[config.mk]
export PLATFORM = asap7
export DESIGN_NAME = credit_return_buffer
export DESIGN_NICKNAME = d
export VERILOG_FILES = /design/src/rtl/credit_return_buffer.sv
export SDC_FILE = /design/constraint.sdc
export NUM_CORES = 1
export LEC_CHECK = 0
export BUFFER_PORTS_ARGS = -buffer_cell BUFx2_ASAP7_75t_R
export CORE_MARGIN = 1
export CORE_UTILIZATION = 40
export CORNER = TC
export CTS_CLUSTER_DIAMETER = 25
export DETAILED_ROUTE_END_ITERATION = 12
export PLACE_DENSITY = 0.62
export SKIP_CTS_REPAIR_TIMING = 1
export SYNTH_ARGS = -nofsm -noshare
export SYNTH_HDL_FRONTEND = slang
export SYNTH_SLANG_ARGS = --single-unit
[constraint.sdc]
# times in ps, capacitances in fF
create_clock -name clock -period 350 [get_ports clock]
set_clock_uncertainty 15 [all_clocks]
set_input_delay 70 -clock clock [delete_from_list [all_inputs] [get_ports clock]]
set_output_delay 70 -clock clock [all_outputs]
set_load 1 [all_outputs]
[src/rtl/credit_return_buffer.sv]
// rtl/credit_return_buffer.sv - credit-managed output buffer behind a fixed-latency, non-stallable pipe
// Optional feature macro: CREDIT_RETURN_BUFFER_BYPASS_EN (zero-latency bypass when the buffer is empty).
module credit_return_buffer #(
  parameter type     pe_cfg_t = logic [31:0],
  parameter pe_cfg_t cfg      = '0,
  parameter int      WIDTH    = 16,
  parameter int      DEPTH    = 8,
  parameter int      LATENCY  = 4
) (
  input  logic             clock,
  input  logic             resetn,
  input  logic             i_issue,
  output logic             o_can_issue,
  input  logic             i_valid,
  input  logic [WIDTH-1:0] i_data,
  output logic             o_valid,
  output logic [WIDTH-1:0] o_data,
  input  logic             i_ready,
  output logic [1:0]       o_err
);
  localparam int            PW   = (DEPTH > 1) ? $clog2(DEPTH) : 1;
  localparam int            CW   = $clog2(DEPTH + 1);
  localparam logic [PW-1:0] LAST = PW'(DEPTH - 1);
  localparam logic [CW-1:0] FULL = CW'(DEPTH);

  if (DEPTH < 1 || WIDTH < 1 || $bits(cfg) < 1) begin : g_bad_cfg
    $fatal(1, "credit_return_buffer: DEPTH and WIDTH must be >= 1");
  end
  if (DEPTH < LATENCY + 2) begin : g_slow_cfg
    $warning("credit_return_buffer: DEPTH < LATENCY+2, full throughput not reachable");
  end

  logic [WIDTH-1:0] mem [DEPTH];
  logic [PW-1:0]    wr_ptr, rd_ptr;
  logic [CW-1:0]    count, credits, credits_nxt;
  logic [CW:0]      credits_sum;
  logic             can_issue_q;
  logic [1:0]       err_q;
  logic             empty, full, issue_ok, overflow, wr_en, pop, pop_mem;

  assign empty    = (count == '0);
  assign full     = (count == FULL);
  assign issue_ok = i_issue & can_issue_q;
  assign overflow = i_valid & full;

`ifdef CREDIT_RETURN_BUFFER_BYPASS_EN
  // An arriving beat consumed straight through the bypass never occupies an entry.
  assign o_valid = ~empty | i_valid;
  assign o_data  = !empty ? mem[rd_ptr] : (i_valid ? i_data : '0);
  assign wr_en   = i_valid & ~full & ~(empty & i_ready);
`else
  assign o_valid = ~empty;
  assign o_data  = empty ? '0 : mem[rd_ptr];
  assign wr_en   = i_valid & ~full;
`endif

  // pop returns a credit (bypass included); pop_mem advances the stored head only.
  assign pop     = o_valid & i_ready;
  assign pop_mem = ~empty & i_ready;

  always_comb begin
    credits_sum = {1'b0, credits} + {{CW{1'b0}}, pop} - {{CW{1'b0}}, issue_ok};
    credits_nxt = credits_sum[CW-1:0];
    if (credits_sum > {1'b0, FULL}) begin
      credits_nxt = FULL;
    end
  end

  always_ff @(posedge clock or negedge resetn) begin
    if (!resetn) begin
      wr_ptr      <= '0;
      rd_ptr      <= '0;
      count       <= '0;
      credits     <= FULL;
      can_issue_q <= 1'b1;
      err_q       <= '0;
    end else begin
      if (wr_en) begin
        wr_ptr <= (wr_ptr == LAST) ? '0 : wr_ptr + 1'b1;
      end
      if (pop_mem) begin
        rd_ptr <= (rd_ptr == LAST) ? '0 : rd_ptr + 1'b1;
      end
      count       <= count + CW'(wr_en) - CW'(pop_mem);
      credits     <= credits_nxt;
      can_issue_q <= (credits_nxt != '0);
      err_q       <= err_q | {overflow, i_issue & ~can_issue_q};
    end
  end

  always_ff @(posedge clock) begin
    if (wr_en) begin
      mem[wr_ptr] <= i_data;
    end
  end

  assign o_can_issue = can_issue_q;
  assign o_err       = err_q;
endmodule
==> impl_metrics.yaml, run 1 <==
route:
  ant_nets: 0
  dr.first_iter.drc_count: 113
  m2_length_um: 785
  drt_wl_total_mm: 1.92
  drt_pass1_iterations: 4
  wl_m3_um: 973
  viasPerCell: 6.72
  remaining_drc_errors: 0
  m4_length_um: 122
  detail_route.wl_per_cell_um: 1.96
  vias: 6605
sta:
  hold_violations: 0
  setup_viol: 20
  slew_violations: 0
  period_needed_ps: 419
  rsz0062_at_grt: "yes"
  fin_crit_sh_pct: 120
  max_freq_mhz: 2390
  worstMarginPinSlew_ps: 90.9
  max-slew-margin-rel_pct: 71.6
  layout_setup_ws_ps: -68.6
yosys:
  ys_ff_latch: 145
  ys_seq_area_share_pct: 44.1
  ys_warn_count: 1
  syn_inst: 774
  synth.distinct_cells: 30
  syn_area_per_cell_um2: 0.128
  netlist_area_um2: 99.3
status:
  status: "finished with violations"
  violations: "negative setup slack"
pwr:
  p_leak_nw: 93.2
  ir_drop_uv: 7290
  p_per_area_nw_per_um2: 27700
critical_path:
  crit_slowest_cell: "DFFASRHQNx1"
  arrival_ps: 334
  crit_chain: "BUFx10 -> BUFx3 -> NAND2x1 -> OA211x2 -> OR3x1 -> AND3x1 -> BUFx2"
  crit_fanout: 12
  crit_path_start_kind: "flop"
  rr_startpoint: "count[1]"
  critPathMaxStageDelay_ps: 63
  rr_worst_depth: 11
  cp-end-kind: "output pin"
  worstSetupPathType: "reg -> out"
  regToRegEndpoint: "o_can_issue"
  r2r_setup_slack_ps: -8
  worst_ep_required_time_ps: 265
final_layout:
  drive_gt1_share_pct: 29.8
  final_cell_area_um2: 115
  area_delta_synth_final_pct: 16.3
  antennaDiodeCount: 0
  nets: 877
placement:
  pre_cts_ws_ps: 2.46
  place.gp.congestion: 0.527
  numPortBuffers: 40
  placed_cell_area_um2: 106
  dp_hpwl_mm: 1.16
worst_hold_path:
  hp-class: "in -> reg"
  hold_end: "mem[0][15]"
  hold_start: "i_data[15]"
  holdPathStages: 2
global_route:
  grt_first_pass_wirelength_mm: 2.89
  grt_overflow_total: 0
  grt_usage_pct: 7.19
  grt_max_degree: 33
  grt_pass1_vias: 5719
die:
  die-area_um2: 315
  fp.dieH_um: 17.8
  coreArea_um2: 246
  pin_count: 41
  rows: 58
  initial_core_util_pct: 40.4
  die_w_um: 17.8
cts:
  path_clk_slew_ps: 17
  clock-root-buffer: "BUFx4"
  cts_tree: "built"
  insertion_delay_ps: 84
  cts_sinks: 145
  numCtsBuffers: 17
  clockBufferDepth: 2
  h-tree-depth: 4
run:
  maxCapViolations: 0
## layout by cell type, fill, tap and decap left out, drive strengths merged
cell and instances:
NOR2 130, AND2 7, NAND3 2, XOR2 2, AND3 21, XNOR2 10, BUF 121, AO21 130
OA21 5, INV 88, NAND2 69, CKINVDC 2, FA 2, OR3 37, DFFASRHQN 17, DFFHQN 128
TIEHI 17, OA211 65, OR4 1, AND5 1, OR2 3, AOI21 3, OAI21 1, AND4 5
## Yosys cell counts (all sizes together)
cell,count,area [um^2]
DFFHQN,128,37.3
OR2,3,0.262
TIEHI,1,0.0437
OA21,5,0.510
AND4,5,0.554
AND5,1,0.117
OA211,65,7.58
OAI21,1,0.117
XOR2,2,0.321
NAND3,2,0.452
NAND2,69,6.04
AO21,130,11.8
AOI21,3,0.350
OR3,37,3.24
FA,2,0.408
BUF,51,4.46
INV,83,3.65
OR4,1,0.102
XNOR2,10,1.60
NOR2,130,11.4
AND3,21,1.95
AND2,7,0.612
DFFASRHQN,17,6.44
## state kept, by name, indices dropped and copies added (netlist names)
name	count
count	4
mem	128
credits	4
wr_ptr	3
o_err	2
o_can_issue	1
rd_ptr	3
## metal layers
| metal | GRT usage [%] | share of wire (%) | vias to the layer above |
|---|---|---|---|
| M7 | 0 | 0 | - |
| M6 | 0 | 0 | 0 |
| M5 | 2.04 | 2.1 | 0 |
| M4 | 2.05 | 6.3 | 55 |
| M3 | 14.6 | 51 | 248 |
| M2 | 16.3 | 41 | 3622 |
| M1 | - | - | 2680 |
## worst max-delay path by stage
stage / slack, ps / end / startpoint
after floorplan: -13 / o_can_issue / count[0]
after global placement: 5 / o_can_issue / i_ready
after detailed placement: 2 / o_can_issue / i_ready
after CTS: -71 / o_data[9] / rd_ptr[0]
after global routing: -78 / o_data[2] / rd_ptr[0]
final: -69 / o_data[2] / rd_ptr[0]
## worst max-delay path: cells and delay by family, from the launching register on
family	cells	cell delay [ps]
AO/OA/AOI/OAI	1	37
buffers and inverters	3	83
flip-flops	1	63
AND/OR/NAND/NOR	3	61
## power breakdown
group          internal [mW]  leakage, nW  switching [mW]
Sequential             0.949         32.5           0.190
Clock                  0.375         10.1           0.216
Combinational          0.834         50.6           0.636
Total                   2.16         93.2            1.04
## cell families after synthesis
group,after synthesis,share of synthesized area (%)
AO/OA/AOI/OAI,204,20.5
XOR/XNOR,12,1.94
adder cells (fa/ha/maj),2,0.411
buffers and inverters,134,8.16
flip-flops,145,44.1
other,1,0.0440
AND/OR/NAND/NOR,276,24.9
## area by class of cell
cell class              count  area (um^2)
fillers                  1292          131
flip-flops and latches    145         43.8
inverters                  83         3.69
tie cells                  17        0.744
well taps                 116         3.38
clock buffers              25         5.95
multi-input cells         494         47.5
repair buffers             96         9.27
clock inverters             7         1.20
## metrics by stage
stage          cells  hold WS (ps)  utilization, %  power [mW]  TNS, ps
2_1_floorplan    790          28.3               -        2.33    -35.7
3_3_place_gp     931          40.7            43.1        2.57        0
3_5_place_dp     931          40.9            43.1        2.58        0
4_1_cts          963         -23.5            46.0        3.17    -1109
5_1_grt          983        0.0788            46.9        3.31    -1263
6_report         983          4.04            46.9        3.20    -1026
Power figures use the tool's default switching activity.
==> inputs of run 2 (changes only) <==
Settings changed: CORE_UTILIZATION 40 to 55, PLACE_DENSITY 0.62 to 0.8, SKIP_CTS_REPAIR_TIMING 1 to unset.
==> impl_metrics.yaml, run 2 (synthesized netlist as in run 1, its figures left out) <==
critical_path:
  arrival_ps: 330
  critPathBufInv: 3
  regToRegEndpoint: "o_can_issue"
  crit_path_start_kind: "flop"
  path_depth: 7
  cp-end-kind: "output pin"
  critPathMaxStageDelay_ps: 59
  startpoint: "rd_ptr[0]"
  crit_slowest_cell: "DFFASRHQNx1"
  r2r_setup_slack_ps: -5
  crit_family: "buffers and inverters"
  worst_ep_required_time_ps: 265
  rr_startpoint: "count[0]"
  worstSetupPathType: "reg -> out"
  rr_worst_depth: 12
  crit_fanout: 12
  crit_top_cell: "BUFx6f"
  crit_chain: "BUFx6f -> BUFx6f -> NAND2x1 -> OA211x2 -> OR3x1 -> AND3x1 -> BUFx3"
cts:
  numCtsBuffers: 17
  cts_sinks: 145
  clock-root-buffer: "BUFx4"
  insertion_delay_ps: 83
  path_clk_slew_ps: 16
  cts_tree: "built"
  h-tree-depth: 4
  clockBufferDepth: 2
final_layout:
  drive_gt1_share_pct: 28.7
  stdcell_count: 954
  largest_reg_flops: 128
  area_delta_synth_final_pct: 16.0
  antennaDiodeCount: 0
  nets: 866
  final_cell_area_um2: 115
  final_common_cell: "NOR2x1"
  mostFrequentLayoutCells: "NOR2x1, DFFHQNx1, AO21x1"
  reg_top3: "mem x128, count x4, credits x4"
  regMostFlops: "mem"
sta:
  max-slew-margin-rel_pct: 71.4
  fin_crit_sh_pct: 119
  hold_violations: 0
  setup_tns_ps: -985
  period_needed_ps: 415
  layout_setup_ws_ps: -65.2
  rsz0062_at_grt: "yes"
  setup_viol: 17
  slew_violations: 0
  worstMarginPinSlew_ps: 91.5
  max_freq_mhz: 2410
run:
  maxCapViolations: 0
die:
  initial_core_util_pct: 56.1
  die-area_um2: 238
  fp.dieH_um: 15.4
  pin_count: 41
  rows: 49
  coreArea_um2: 177
  die_w_um: 15.4
placement:
  numPortBuffers: 40
  dp_cells: 902
  dp_hpwl_mm: 1.16
  placed_cell_area_um2: 104
  pre_cts_ws_ps: 1.89
  place.gp.congestion: 0.548
worst_hold_path:
  holdPathStages: 2
  hold_end: "mem[4][11]"
  hp-class: "in -> reg"
  hold_start: "i_data[11]"
route:
  ant_nets: 0
  dr.first_iter.drc_count: 234
  remaining_drc_errors: 0
  drt_pass1_iterations: 2
  viasPerCell: 7.16
  vias: 6826
  drt_wl_total_mm: 2.01
  detail_route.wl_per_cell_um: 2.10
global_route:
  grt_overflow_total: 0
  grt_first_pass_wirelength_mm: 3.12
  grt_pass1_vias: 6302
  grt_usage_pct: 10.2
  grt_max_degree: 33
pwr:
  p_per_area_nw_per_um2: 28700
  ir_drop_uv: 7950
  fin_total_pwr_mw: 3.31
  p_leak_nw: 94.5
status:
  status: "finished with violations"
  violations: "negative setup slack"
-- run 2: changes by cell type in the layout (fill, tap and decap cells not counted), moves of 3 or more --
cell,previous run,this run
BUFx2,50,34
BUFx6f,16,10
BUFx3,26,31
BUFx10,18,21
BUFx16f,0,3
-- run 2: power by group --
| part | leakage, nW | switching, mW | internal, mW |
|---|---|---|---|
| clock network | 11.2 | 0.200 | 0.433 |
| logic | 50.9 | 0.661 | 0.870 |
| registers | 32.5 | 0.197 | 0.950 |
| total | 94.5 | 1.06 | 2.25 |
-- run 2: per-stage QoR --
step,util (%),hold slack [ps]
2_1_floorplan,-,28.3
3_5_place_dp,58.9,40.8
5_1_grt,65.0,0.219
4_1_cts,64.1,2.00
6_report,65.0,3.92
3_3_place_gp,58.9,40.7
-- run 2: worst max path at each step --
| stage | end | slack (ps) |
|---|---|---|
| after global placement | o_can_issue | 8 |
| after global routing | o_data[13] | -75 |
| after detailed placement | o_can_issue | 2 |
| final | o_data[3] | -65 |
| after CTS | o_data[13] | -63 |
| after floorplan | o_can_issue | -13 |
-- run 2: worst register-to-register path: stages, from the launching register on --
cell and delay [ps]:
DFFASRHQNx1 60, AND4x1 37, BUFx3 23, NOR2x2 11
XNOR2x2 28, OR2x2 26, FAx1 30, INVx1 13
AND4x1 17, AO21x1 24, AOI21x1 20, INVx2 14
OR3x1 28
-- run 2: final cells by class --
type	instances	area [um^2]
fillers	853	62.0
clock buffers	29	7.04
repair buffers	85	9.42
well taps	98	2.86
clock inverters	3	0.292
inverters	83	3.65
flip-flops and latches	145	43.8
multi-input cells	494	47.5
tie cells	17	0.744
-- run 2: what timing repair did --
item,in CTS,in global routing
resized for setup,14,16
endpoints found under the hold margin,18,1
gates cloned,4,4
pin swaps,2,12
setup buffers,3,3
endpoints found under the setup margin,17,21
hold buffers,5,1
-- run 2: routing by layer --
layer,GRT usage (%),wire length (um),up-vias
M7,0,0,-
M6,0,0,0
M5,2.32,36,0
M4,2.54,237,34
M3,21.1,1020,461
M2,23.3,709,3672
M1,-,-,2659
==> inputs of run 3 (changes only) <==
Settings changed: BUFFER_PORTS_ARGS -buffer_cell BUFx2_ASAP7_75t_R to -buffer_cell BUFx4_ASAP7_75t_R.
==> impl_metrics.yaml, run 3 (synthesized netlist as in run 1, its figures left out) <==
cts:
  cts_sinks: 145
  numCtsBuffers: 17
  cts_tree: "built"
  clock-root-buffer: "BUFx4"
  clockBufferDepth: 2
  insertion_delay_ps: 84
  path_clk_slew_ps: 16
  h-tree-depth: 4
run:
  maxCapViolations: 0
critical_path:
  critPathMaxStageDelay_ps: 63
  rr_worst_depth: 12
  crit_slowest_cell: "DFFASRHQNx1"
  cp-end-kind: "output pin"
  regToRegEndpoint: "o_can_issue"
  arrival_ps: 333
  worst_ep_required_time_ps: 265
  crit_fanout: 14
  rr_startpoint: "count[0]"
  crit_path_start_kind: "flop"
  r2r_setup_slack_ps: -9
  worstSetupPathType: "reg -> out"
  crit_chain: "BUFx3 -> BUFx16f -> NAND2x1 -> OA211x2 -> OR3x1 -> AND3x1 -> BUFx4"
sta:
  period_needed_ps: 418
  worstMarginPinSlew_ps: 94.9
  setup_tns_ps: -1047
  slew_violations: 0
  setup_viol: 20
  hold_violations: 0
  holdWs_ps: 6.13
  fin_crit_sh_pct: 120
  layout_setup_ws_ps: -68.5
  rsz0062_at_grt: "yes"
  max-slew-margin-rel_pct: 70.4
  max_freq_mhz: 2390
die:
  fp.dieH_um: 15.4
  die-area_um2: 238
  coreArea_um2: 177
  initial_core_util_pct: 56.1
  rows: 49
  die_w_um: 15.4
  pin_count: 41
route:
  dr.first_iter.drc_count: 199
  ant_nets: 0
  vias: 6871
  viasPerCell: 7.18
  drt_wl_total_mm: 2.02
  remaining_drc_errors: 0
  drt_pass1_iterations: 4
  detail_route.wl_per_cell_um: 2.11
status:
  status: "finished with violations"
  violations: "negative setup slack"
global_route:
  grt_pass1_vias: 6335
  grt_overflow_total: 0
  grt_max_degree: 33
  grt_first_pass_wirelength_mm: 3.14
  grt_usage_pct: 10.2
final_layout:
  mostFrequentLayoutCells: "NOR2x1, DFFHQNx1, AO21x1"
  final_common_cell: "NOR2x1"
  antennaDiodeCount: 0
  area_delta_synth_final_pct: 16.8
  largest_reg_flops: 128
  drive_gt1_share_pct: 29.6
  nets: 869
  regMostFlops: "mem"
  reg_top3: "mem x128, count x4, credits x4"
placement:
  numPortBuffers: 40
  dp_hpwl_mm: 1.14
  place.gp.congestion: 0.546
pwr:
  p_per_area_nw_per_um2: 28400
  p_leak_nw: 95.7
  ir_drop_uv: 7550
worst_hold_path:
  holdPathStages: 2
  hold_end: "mem[0][11]"
  hp-class: "in -> reg"
  hold_start: "i_data[11]"
## run 3: power breakdown
part	internal, mW	switching (mW)
Combinational	0.933	0.679
Clock	0.341	0.190
Sequential	0.951	0.198
Total	2.22	1.07
## run 3: final cells by class
type	instances	area (um^2)
Fill cell	872	61.2
Multi-Input combinational cell	494	47.6
Sequential cell	145	43.8
Timing Repair Buffer	88	11.3
Clock buffer	29	5.76
Inverter	83	3.66
Tap cell	98	2.86
Tie cell	17	0.744
Clock inverter	3	0.248
## run 3: critical path: cells and delay by family (launching register included)
kind,cells,cell delay (ps)
DFF,1,63
and+or+nand+nor,3,61
buffers and inverters,3,85
AOI/OAI and AO/OA,1,37
## run 3: worst max-delay path by stage
| stage | cells past startpoint | start | slack [ps] | end |
|---|---|---|---|---|
| 6_report | 7 | rd_ptr[0] | -68 | o_data[4] |
| 2_1_floorplan | 11 | count[0] | -13 | o_can_issue |
| 3_3_place_gp | 12 | i_ready | 5 | o_can_issue |
| 4_1_cts | 7 | rd_ptr[0] | -68 | o_data[4] |
| 5_1_grt | 7 | rd_ptr[0] | -80 | o_data[4] |
| 3_5_place_dp | 12 | i_ready | 0.01 | o_can_issue |
## run 3: through the flow
stage	std cells	setup WS (ps)	power (mW)	util (%)	instance area (um^2)
CTS	953	-68.2	3.27	65.1	115
global route	957	-79.8	3.39	65.4	116
finish	957	-68.5	3.29	65.4	116
global placement	904	4.97	2.58	59.7	106
floorplan	790	-13.1	2.33	-	100
detailed placement	904	0.0106	2.60	59.7	106
## run 3: what timing repair did
action,CTS,global route
resized for setup,40,8
endpoints found under the hold margin,18,0
endpoints found under the setup margin,17,21
gates cloned,9,3
setup buffers,5,1
pin swaps,10,11
hold buffers,3,0
## run 3: routing by layer
layer	up-vias	wire length (um)	track usage (%)
M1	2664	-	-
M2	3674	716	23.7
M3	495	1010	21.1
M4	36	262	2.77
M5	2	32	2.08
M6	0	0	0
M7	-	0	0
